[src/rtl/zigzag_pkg.sv]
// Shared types for the zigzag coefficient scan generator.
// State and scan-direction encodings used by zigzag_scan.
package zigzag_pkg;

  typedef enum logic {
    IDLE = 1'b0,
    SCAN = 1'b1
  } state_e;

  typedef enum logic {
    UP   = 1'b0,
    DOWN = 1'b1
  } dir_e;

endpackage

[src/rtl/zigzag_scan.sv]
// Zigzag scan address generator: emits one (x, y) coordinate of a
// COL x ROW block per clock after a start pulse, flagging the last one.
module zigzag_scan
  import zigzag_pkg::*;
#(
  parameter int COL = 8,
  parameter int ROW = 8,
  localparam int XW = $clog2(COL),
  localparam int YW = $clog2(ROW)
) (
  input  logic          clk,
  input  logic          rst_n,
  input  logic          start,
  output logic          done,
  output logic [XW-1:0] x,
  output logic [YW-1:0] y,
  output logic          valid
);

  localparam logic [XW-1:0] XMAX = XW'(COL - 1);
  localparam logic [YW-1:0] YMAX = YW'(ROW - 1);

  state_e        state_q;
  dir_e          dir_q;
  dir_e          dir_d;
  logic [XW-1:0] x_q;
  logic [XW-1:0] x_d;
  logic [YW-1:0] y_q;
  logic [YW-1:0] y_d;
  logic          valid_q;
  logic          done_q;
  logic          done_d;
  logic          last;

  assign x     = x_q;
  assign y     = y_q;
  assign valid = valid_q;
  assign done  = done_q;

  assign last = (x_q == XMAX) && (y_q == YMAX);

  // Edge tests run in priority order so corners of
  // non-square blocks pick the right turn.
  always_comb begin
    x_d   = x_q;
    y_d   = y_q;
    dir_d = dir_q;
    unique case (dir_q)
      UP: begin
        if (x_q == XMAX) begin
          y_d   = y_q + 1'b1;
          dir_d = DOWN;
        end else if (y_q == '0) begin
          x_d   = x_q + 1'b1;
          dir_d = DOWN;
        end else begin
          x_d = x_q + 1'b1;
          y_d = y_q - 1'b1;
        end
      end
      DOWN: begin
        if (y_q == YMAX) begin
          x_d   = x_q + 1'b1;
          dir_d = UP;
        end else if (x_q == '0) begin
          y_d   = y_q + 1'b1;
          dir_d = UP;
        end else begin
          x_d = x_q - 1'b1;
          y_d = y_q + 1'b1;
        end
      end
    endcase
  end

  assign done_d = (x_d == XMAX) && (y_d == YMAX);

  // rst_n asserts high despite its name.
  always_ff @(posedge clk) begin
    if (rst_n) begin
      state_q <= IDLE;
      dir_q   <= UP;
      x_q     <= '0;
      y_q     <= '0;
      valid_q <= 1'b0;
      done_q  <= 1'b0;
    end else begin
      unique case (state_q)
        IDLE: begin
          x_q    <= '0;
          y_q    <= '0;
          dir_q  <= UP;
          done_q <= 1'b0;
          if (start) begin
            state_q <= SCAN;
            valid_q <= 1'b1;
          end else begin
            valid_q <= 1'b0;
          end
        end
        SCAN: begin
          if (last) begin
            state_q <= IDLE;
            dir_q   <= UP;
            x_q     <= '0;
            y_q     <= '0;
            valid_q <= 1'b0;
            done_q  <= 1'b0;
          end else begin
            dir_q   <= dir_d;
            x_q     <= x_d;
            y_q     <= y_d;
            valid_q <= 1'b1;
            done_q  <= done_d;
          end
        end
      endcase
    end
  end

endmodule

[config.mk]
export PLATFORM = ihp-sg13g2
export DESIGN_NAME = zigzag_scan
export DESIGN_NICKNAME = d
export VERILOG_FILES = /design/src/rtl/zigzag_pkg.sv /design/src/rtl/zigzag_scan.sv
export SDC_FILE = /design/constraint.sdc
export NUM_CORES = 1
export LEC_CHECK = 0
export BUFFER_PORTS_ARGS = -buffer_cell sg13g2_buf_2
export CAP_MARGIN = 20
export CORE_AREA = 22 22 85 88
export CTS_CLUSTER_DIAMETER = 60
export DETAILED_ROUTE_END_ITERATION = 8
export DIE_AREA = 0 0 107 110
export SLEW_MARGIN = 40
export SYNTH_ARGS = -nofsm -noshare
export SYNTH_HDL_FRONTEND = slang
export SYNTH_SLANG_ARGS = --single-unit
[constraint.sdc]
create_clock -name clk -period 3.2 [get_ports clk]
set_clock_uncertainty 0.2 [all_clocks]
set_input_delay 0.8 -clock clk [delete_from_list [all_inputs] [get_ports clk]]
set_output_delay 0.8 -clock clk [all_outputs]
set_load 0.03 [all_outputs]
Word-level counts from Yosys, hierarchy flattened:

Cells that the tools add are included.

* bitwise operators: 2
* mux-type cells: 24
* reduce and logical (&&, ||, !) cells: 4
* $add $sub $neg: 4
* equal/unequal tests: 4

Operators by type and width (count)
* two-way mux 3 bit: 8
* one-hot mux 3 bit (2 select lines): 4
* equality test 3 bit, second input constant: 4
* two-way mux 1 bit: 8
* one-hot mux 1 bit (2 select lines): 4
* adder 3 x 1 -> 3 bit, second input constant: 2
* logical NOT 3 bit: 2
* subtractor 3 x 1 -> 3 bit, second input constant: 2
* logical AND 1 bit: 2
* NOT 1 bit: 2

* register bits: 9
* input bits: 3
* output and inout port bits: 8
* logic and storage cells: 43

Longest topological paths before layout:

Gate-level depths: netlist of the first run.

* word-level depth: 8
* mapped depth: 6

Worst setup path before layout of the first run:

Ideal clock, no wire load.

* path type: input to register
* start: input port rst_n
* end: register y_q[1] (netlist: y[1])
* buffers on the path: 0
* data arrival time: 1101 ps
* required time: 2883 ps
* stages on the path: 3
* slack: 1782 ps
* library setup time: 117 ps
* path through: nand2b_1 a221oi_1 and2_1

RTL lines
* start: declaration: RTL line zigzag_scan.sv:12 `input logic rst_n,`
* end signal: assignment: RTL line zigzag_scan.sv:112 `y_q <= y_d;`
* end: declaration: RTL line zigzag_scan.sv:28 `logic [YW-1:0] y_q;`

Worst setup path after layout of the first run:

* start: register x_q[1] (netlist: x[1])
* end: output port x[1]

RTL lines
* start: declaration: RTL line zigzag_scan.sv:26 `logic [XW-1:0] x_q;`
* start signal: assignment: RTL line zigzag_scan.sv:83 `x_q <= '0;`
* start signal: assignment: RTL line zigzag_scan.sv:90 `x_q <= '0;`
* start signal: assignment: RTL line zigzag_scan.sv:105 `x_q <= '0;`
* end: declaration: RTL line zigzag_scan.sv:15 `output logic [XW-1:0] x,`

No word-level cell between the ends.

==> out/metrics.cfg, run 1 <==
[outcome]
status = finished clean

[clock_tree]
cts_sinks = 9
cts.clk_slew.worst_paths_ps = 70
cts_tree = built
cts-root-buf = buf_2
cts_resized = 0
clk_latency_ps = 170
cts_buffers = 3
clk_path_buf_depth = 2
h-tree-depth = 1
postCtsHoldBufs = 0
cts_setup_buffers = 0

[logic_synthesis]
syn_area_per_cell_sq_um = 14.8
ys_warn_count = 1
synth_cell_type_count = 25
ys_ff_latch = 9
synth_top_flop_cell = dfrbpq_1
synth_common_cells = dfrbpq_1, o21ai_1, a21oi_1
synth.top_cell.area_share_pct = 41.4
netlist_top_cells_area = dfrbpq_1, o21ai_1, a21oi_1
synth_top_area_cell = dfrbpq_1
netlist_instances = 72
syn_area_sq_um = 1070
ys_seq_area_share_pct = 41.4
synth_most_common_cell = dfrbpq_1

[cells_and_area]
multiInputGateArea_sq_um = 519
diodes = 0
nFillCells = 294
drive_gt1_share_pct = 13.7
nets = 99
seqCellArea_sq_um = 441
final_util_pct = 30.0
area_growth_pct = 14.0

[drt]
vias = 561
ant_nets = 0
drtIter0Drc = 39
detail_route.first_pass.iterations = 4
drc = 0
routed_wl_um = 2000
vias_per_cell = 5.91
wl_per_cell_um = 21.0

[timing]
fmax_mhz = 619
drv_slew = 0
finalHoldViolCount = 0
fanout_violations = 0
worst_pin_slew_ps = 299
slew_headroom_pct = 88.1
setup_viol = 0
final.setup.tns_ps = 0
rsz0062_at_grt = no
final.min_clock_period_ps = 1620
post-route-period-util_pct = 50.5

[global_route]
antenna_found_initial = 0
grt_pass1_vias = 585
grt_pass1_wl_um = 3380
grt_max_degree = 9
overflow = 0
track_usage_pct = 2.63

[pwr]
combPwrFrac_pct = 7.7
p_switching_uw = 39.4
peakVddDrop_uv = 636
clockPowerShare_pct = 21.3
p_seq_share_pct = 71.0
intPower_uw = 180
cellPowerDensity_nw_per_um2 = 181
power.share.switching_pct = 17.9
p_leak_nw = 176

[setup_path]
cp_slowest_cell = dfrbpq_1
ff2ff_path_depth = 6
crit_chain = buf_2
crit_cells = 1
arrival_ps = 620
crit_family = flip-flops
critPathBufInv = 1
critPathMaxFanout = 8
start_kind = register
critPathRequiredTime_ps = 2200
end_kind = output port
path_class = reg2out
slowest_delay_ps = 280

[die]
io_pins = 11
die_y_um = 110
tap_cells = 0
coreArea_sq_um = 4040
rows = 17
die-width_um = 107
start_util_pct = 26.4
dieArea_sq_um = 11800

[worst_hold_path]
holdPathStages = 2
hold_class = reg2reg

[place]
numPortBuffers = 10
hpwl_um = 1560
place_congestion = 0.463

[job]
maxCapViolCount = 0

-- registers in the layout, indices dropped and copies added (netlist names) --
signal,flops
dir_q,1
done,1
valid,1
x,3
y,3
-- cell type report --
type                    instances  area share [%]
inverters                       4            1.79
flip-flops and latches          9            36.3
multi-input cells              53            42.8
repair buffers                 16            11.1
clock buffers                   3            2.24
tie cells                       9            5.38
clock inverters                 1           0.448
-- kinds of logic after synthesis --
| family | count (synthesis) | synth area share, % |
|---|---|---|
| flops | 9 | 41.4 |
| xor+xnor | 2 | 2.73 |
| simple gates | 29 | 23.9 |
| compound gates | 21 | 20.4 |
| other cells | 1 | 0.681 |
| mux | 1 | 1.70 |
| buf+inv | 9 | 9.20 |
-- per-layer routing --
metal	global-route usage (%)	up-vias	routed length [um]
Metal3	4.24	10	843
Metal1	-	297	-
Metal4	0	0	34
Metal2	6.54	254	1120
Metal5	0	-	0
-- metrics by stage --
stage	power, mW	hold slack, ps	area, sq um	worst slack, ps	cells
finish	0.220	156	1210	1580	95
global route	0.228	198	1210	1530	95
CTS	0.222	160	1210	1570	95
detailed placement	0.176	138	1180	1630	91
global placement	0.175	124	1180	1630	91
floorplan	0.171	190	1120	1780	80
-- final timing paths --
path         startpoint    end  slack [ps]
min               valid  valid         160
min reg2reg       valid  valid         160
max reg2reg        x[0]   y[1]        1800
max                x[1]   x[1]        1580
-- power by group through the flow --
stage               combinational [mW]  clock (mW)  sequential, mW
finish                          0.0170      0.0467           0.156
global route                    0.0191      0.0529           0.156
CTS                             0.0170      0.0487           0.156
detailed placement              0.0169           0           0.159
global placement                0.0166           0           0.159
floorplan                      0.00997           0           0.161
-- cells in the final DEF, fill, tap and decap left out, drive strengths merged --
cell,n
or2,2
xnor2,1
o21ai,8
and2,3
nor2b,2
nor3,3
dfrbpq,9
nor2,4
mux2,1
nor4,1
nand4,1
nand3b,1
tiehi,9
buf,19
a22oi,1
a21oi,7
nand3,5
nand2b,2
a221oi,4
inv,5
xor2,1
nand2,5
a21o,1
Note: power is estimated with default switching activity, not from simulation.
==> inputs of run 2 (changes only) <==
==> constraint.sdc (replaced) <==
create_clock -name clk -period 1.7 [get_ports clk]
set_clock_uncertainty 0.2 [all_clocks]
set_input_delay 0.425 -clock clk [delete_from_list [all_inputs] [get_ports clk]]
set_output_delay 0.425 -clock clk [all_outputs]
set_load 0.03 [all_outputs]
==> run 2 against run 1 <==
Against the previous run: sequential share of layout area is the same; cell count is the same; power grew 87%; first-iteration DRC count shrank 7.7%; die area is the same; critical path depth grew 1; combinational power grew 87%; non-clock buffer count is the same; setup slack lost 1200 ps; clock-buffer cell count is the same; worst hold slack lost 9.0 ps.
==> out/metrics.cfg, run 2 (synthesis gave the netlist of run 1 again) <==
[global_route]
track_usage_pct = 2.50  ; -0.13 points
grt_max_degree = 9  ; unchanged
antenna_found_initial = 0  ; unchanged
grt_use_metal2_pct = 6.70  ; +0.16 points
use_metal3_pct = 3.63  ; -0.61 points
grt_pass1_wl_um = 3210  ; -5.1%
grtUsagemetal4_pct = 0  ; unchanged
overflow = 0  ; unchanged
grt_pass1_vias = 532  ; -9.1%
busiest_layer = Metal2

[setup_path]
r2r-start = y[0]
r2r-end = x[2]
crit_chain = buf_1, buf_2
ff2ff_path_depth = 4  ; -2
slowest_delay_ps = 200  ; -80 ps
arrival_ps = 690  ; +70 ps
regToRegSetupSlack_ps = 440  ; -1360 ps
end_kind = output port
critPathMaxFanout = 8  ; unchanged
start_kind = register
critPathRequiredTime_ps = 1070  ; -1130 ps
cp_slowest_cell = dfrbpq_1
path_class = reg2out

[pwr]
clockPowerShare_pct = 20.8  ; -0.5 points
intPower_uw = 340  ; +88%
p_leak_nw = 179  ; +1.3%
power.share.switching_pct = 17.6  ; -0.37 points
p_switching_uw = 72.4  ; +83%
combPwrFrac_pct = 7.7  ; about the same
peakVddDrop_uv = 1270  ; +99%
cellPowerDensity_nw_per_um2 = 339  ; +87%
p_seq_share_pct = 71.5  ; +0.5 points

[worst_hold_path]
hold_class = reg2reg
holdPathStages = 2  ; unchanged
holdPathEnd = valid
hp-start = valid

[timing]
fmax_mhz = 761
post-route-period-util_pct = 77.3
worst_pin_slew_ps = 278  ; -21.4 ps
setup_viol = 0  ; unchanged
rsz0062_at_grt = no
final.setup.tns_ps = 0  ; unchanged
fanout_violations = 0  ; unchanged
final.min_clock_period_ps = 1310
slew_headroom_pct = 88.9  ; +0.85 points
finalHoldViolCount = 0  ; unchanged
whs_ps = 147  ; -8.97 ps
drv_slew = 0  ; unchanged

[die]
coreArea_sq_um = 4040  ; unchanged
dieArea_sq_um = 11800  ; unchanged
die_y_um = 110  ; unchanged
rows = 17  ; unchanged
die-width_um = 107  ; unchanged
io_pins = 11  ; unchanged
start_util_pct = 26.4  ; unchanged
tap_cells = 0  ; unchanged

[place]
hpwl_um = 1550  ; -0.98%
postPlaceCellArea_sq_um = 1180  ; unchanged
numPortBuffers = 10  ; unchanged
place_congestion = 0.464  ; +0.22%

[drt]
wl_per_cell_um = 20.9  ; -0.75%
vias_per_cell = 5.86  ; -0.71%
vias = 557  ; -0.71%
drtIter0Drc = 36  ; -7.7%
ant_nets = 0  ; unchanged
drc = 0  ; unchanged
routed_wl_um = 1980  ; -0.75%
detail_route.first_pass.iterations = 4  ; unchanged

[clock_tree]
cts-root-buf = buf_2
cts_sinks = 9  ; unchanged
h-tree-depth = 1  ; unchanged
cts_buffers = 3  ; unchanged
clk_latency_ps = 160  ; about the same
cts.clk_slew.worst_paths_ps = 60  ; about the same
postCtsHoldBufs = 0  ; unchanged
cts_resized = 0  ; unchanged
cts_setup_buffers = 0  ; unchanged
clk_path_buf_depth = 2  ; unchanged
cts_tree = built

[job]
maxCapViolCount = 0  ; unchanged

[cells_and_area]
fin_area_sq_um = 1210  ; unchanged
final_common_cell = buf_2
final_cell_mix = buf_2, dfrbpq_1, tiehi, o21ai_1, a21oi_1
diodes = 0  ; unchanged
nets = 99  ; unchanged
drive_gt1_share_pct = 13.7  ; unchanged
area_growth_pct = 14.0  ; unchanged

[outcome]
status = finished clean

run 2: metal layers:
metal,routed length [um],share of wire [%],vias to the layer above
Metal5,0,0,-
Metal4,30,1.5,0
Metal3,849,43,11
Metal2,1100,56,249
Metal1,-,-,297
run 2: how the worst max path moves through the flow:
stage               start    end  slack [ps]
finish               y[1]   y[1]         390
global route         y[1]   y[1]         320
CTS                  y[1]   y[1]         390
detailed placement   x[1]  dir_q         490
global placement    rst_n   y[1]         510
floorplan            x[2]   y[1]         500
run 2: final cells by class:
class | instances | area, sq um
tie cells | 9 | 65.3
repair buffers | 16 | 134
clock buffers | 3 | 27.2
fillers | 281 | 2830
inverters | 4 | 21.8
flip-flops and latches | 9 | 441
clock inverters | 1 | 5.44
multi-input cells | 53 | 519
run 2: critical path, delay by kind of cell, from the launching register on:
kind,cells,cell delay (ps)
buffers and inverters,2,320
flip-flops,1,200
run 2: stage by stage:
stage                     util [%]  std cells  setup WS [ps]  power, mW
after global routing          30.0         95            325      0.427
after CTS                     30.0         95            387      0.416
after floorplan                  -         80            502      0.322
after detailed placement      29.2         91            492      0.331
final                         30.0         95            386      0.412
after global placement        29.2         91            511      0.331
run 2: power groups by stage:
stage / combinational, mW / clock [mW] / sequential [mW]
finish: 0.0318 / 0.0857 / 0.295
CTS: 0.0317 / 0.0898 / 0.294
global placement: 0.0310 / 0 / 0.300
detailed placement: 0.0315 / 0 / 0.300
floorplan: 0.0188 / 0 / 0.303
global route: 0.0360 / 0.0968 / 0.294
==> inputs of run 3 (changes only) <==
==> constraint.sdc (replaced) <==
create_clock -name clk -period 1.1 [get_ports clk]
set_clock_uncertainty 0.2 [all_clocks]
set_input_delay 0.275 -clock clk [delete_from_list [all_inputs] [get_ports clk]]
set_output_delay 0.275 -clock clk [all_outputs]
set_load 0.03 [all_outputs]
==> run 3 against run 2 <==
Against the previous run: via count is 6.1% higher; sequential power is 55% higher; worst hold slack worse by 110 ps; register-to-register slack worse by 400 ps; clock-buffer cell count stayed put; critical endpoint is now dir_q; highest routed layer unchanged.
==> out/metrics.cfg, run 3 (synthesis gave the netlist of run 1 again) <==
[outcome]
status = finished clean

[cells_and_area]
diodes = 0  ; unchanged
fin_area_sq_um = 1430  ; +18%
final_util_pct = 35.4  ; +5.3 points
area_growth_pct = 34.2
nets = 114  ; +15%
final_cell_mix = buf_2, buf_1, tiehi, o21ai_1, a21oi_1
final_cells = 110  ; +16%
final_common_cell = buf_2
drive_gt1_share_pct = 25.5  ; +12 points

[setup_path]
path_class = reg2reg
ff2ff_path_depth = 5  ; +1
end_kind = register
critPathMaxFanout = 5  ; -3
r2r-start = x[1]
crit_chain = nand3_1, buf_2, o21ai_1, nand2_1, a21oi_1
startpoint = x[1]
critPathRequiredTime_ps = 940  ; -130 ps
r2r-end = dir_q
arrival_ps = 900  ; +210 ps
start_kind = register
slowest_delay_ps = 210  ; about the same
regToRegSetupSlack_ps = 40  ; -400 ps
cp_slowest_cell = dfrbpq_2

[global_route]
track_usage_pct = 2.42  ; -0.081 points
overflow = 0  ; unchanged
grt_pass1_vias = 557  ; +4.7%
antenna_found_initial = 0  ; unchanged
grt_pass1_wl_um = 3210  ; unchanged
grt_max_degree = 9  ; unchanged

[timing]
slew_headroom_pct = 93.7  ; +4.8 points
drv_slew = 0  ; unchanged
post-route-period-util_pct = 96.3
final.setup.tns_ps = 0  ; unchanged
fmax_mhz = 944
fanout_violations = 0  ; unchanged
finalHoldViolCount = 0  ; unchanged
worst_pin_slew_ps = 158  ; -120 ps
whs_ps = 35.2  ; -112 ps
final.min_clock_period_ps = 1060
setup_viol = 0  ; unchanged

[drt]
drtIter0Drc = 45  ; +25%
detailroute.wirelength.metal4_um = 32  ; +6.7%
routed-wl-metal3_um = 799  ; -5.9%
vias_per_cell = 5.37  ; -8.4%
metal2_length_um = 1270  ; +16%
wl_per_cell_um = 19.1  ; -8.2%
vias = 591  ; +6.1%
drc = 0  ; unchanged
detail_route.first_pass.iterations = 3  ; -1
ant_nets = 0  ; unchanged
routed_wl_um = 2110  ; +6.3%

[worst_hold_path]
hold_class = in2reg
holdPathStages = 2  ; unchanged
hp-start = rst_n
holdPathEnd = valid

[pwr]
peakVddDrop_uv = 1700  ; +34%
cellPowerDensity_nw_per_um2 = 451  ; +33%
p_leak_nw = 167  ; -6.4%

[clock_tree]
cts_buffers = 3  ; unchanged
clk_path_buf_depth = 2  ; unchanged
cts_sinks = 9  ; unchanged
h-tree-depth = 1  ; unchanged
postCtsHoldBufs = 0  ; unchanged
cts.clk_slew.worst_paths_ps = 60  ; about the same
clk_latency_ps = 160  ; about the same
cts_tree = built
cts-root-buf = buf_2

[place]
hpwl_um = 1630  ; +5.2%
placedCellCount = 102  ; +12%
postPlaceCellArea_sq_um = 1260  ; +7.1%
numPortBuffers = 10  ; unchanged
place_congestion = 0.453  ; -2.3%

[die]
start_util_pct = 26.4  ; unchanged
rows = 17  ; unchanged
coreArea_sq_um = 4040  ; unchanged
die_y_um = 110  ; unchanged
dieArea_sq_um = 11800  ; unchanged
tap_cells = 0  ; unchanged
die-width_um = 107  ; unchanged
io_pins = 11  ; unchanged

[job]
maxCapViolCount = 0  ; unchanged

[run 3: cell type report]
type	count	area, sq um
flip-flops and latches	9	450
clock inverters	1	5.44
tie cells	9	65.3
clock buffers	3	27.2
inverters	4	21.8
multi-input cells	53	541
fillers	277	2610
repair buffers	31	319
[run 3: per-layer routing]
layer / track usage [%] / part of all wire (%) / up-vias
Metal4: 0 / 1.5 / 0
Metal3: 3.44 / 38 / 8
Metal2: 6.58 / 60 / 258
Metal1: - / - / 325
Metal5: 0 / 0 / -
[run 3: how the worst max path moves through the flow]
stage          endpoint
2_1_floorplan      y[1]
3_3_place_gp      dir_q
3_5_place_dp       x[2]
4_1_cts            done
5_1_grt            done
6_report          dir_q
[run 3: metrics by stage]
step / setup slack (ps) / total power, mW
global placement: 9.71 / 0.513
finish: 40.8 / 0.645
floorplan: -54.2 / 0.498
detailed placement: -12.5 / 0.515
CTS: 0.945 / 0.646
global route: -4.97 / 0.662
[run 3: where the power goes]
part | internal (mW) | total [mW] | switching (mW)
clock network | 0.0571 | 0.135 | 0.0781
logic | 0.0215 | 0.0538 | 0.0322
registers | 0.450 | 0.456 | 0.00615
total | 0.529 | 0.645 | 0.116
[run 3: critical path: cells and delay by family, from the launching register on]
kind                   cells  cell delay [ps]
and+or+nand+nor            2              220
AOI/OAI and AO/OA          2              170
DFF                        1              210
buffers and inverters      1              140
[run 3: repair_timing]
action	in CTS	in global routing
gates resized for setup	6	12
endpoints found under the hold margin	0	0
gates cloned	0	0
setup buffers	1	3
endpoints found under the setup margin	7	8
pin swaps	1	2
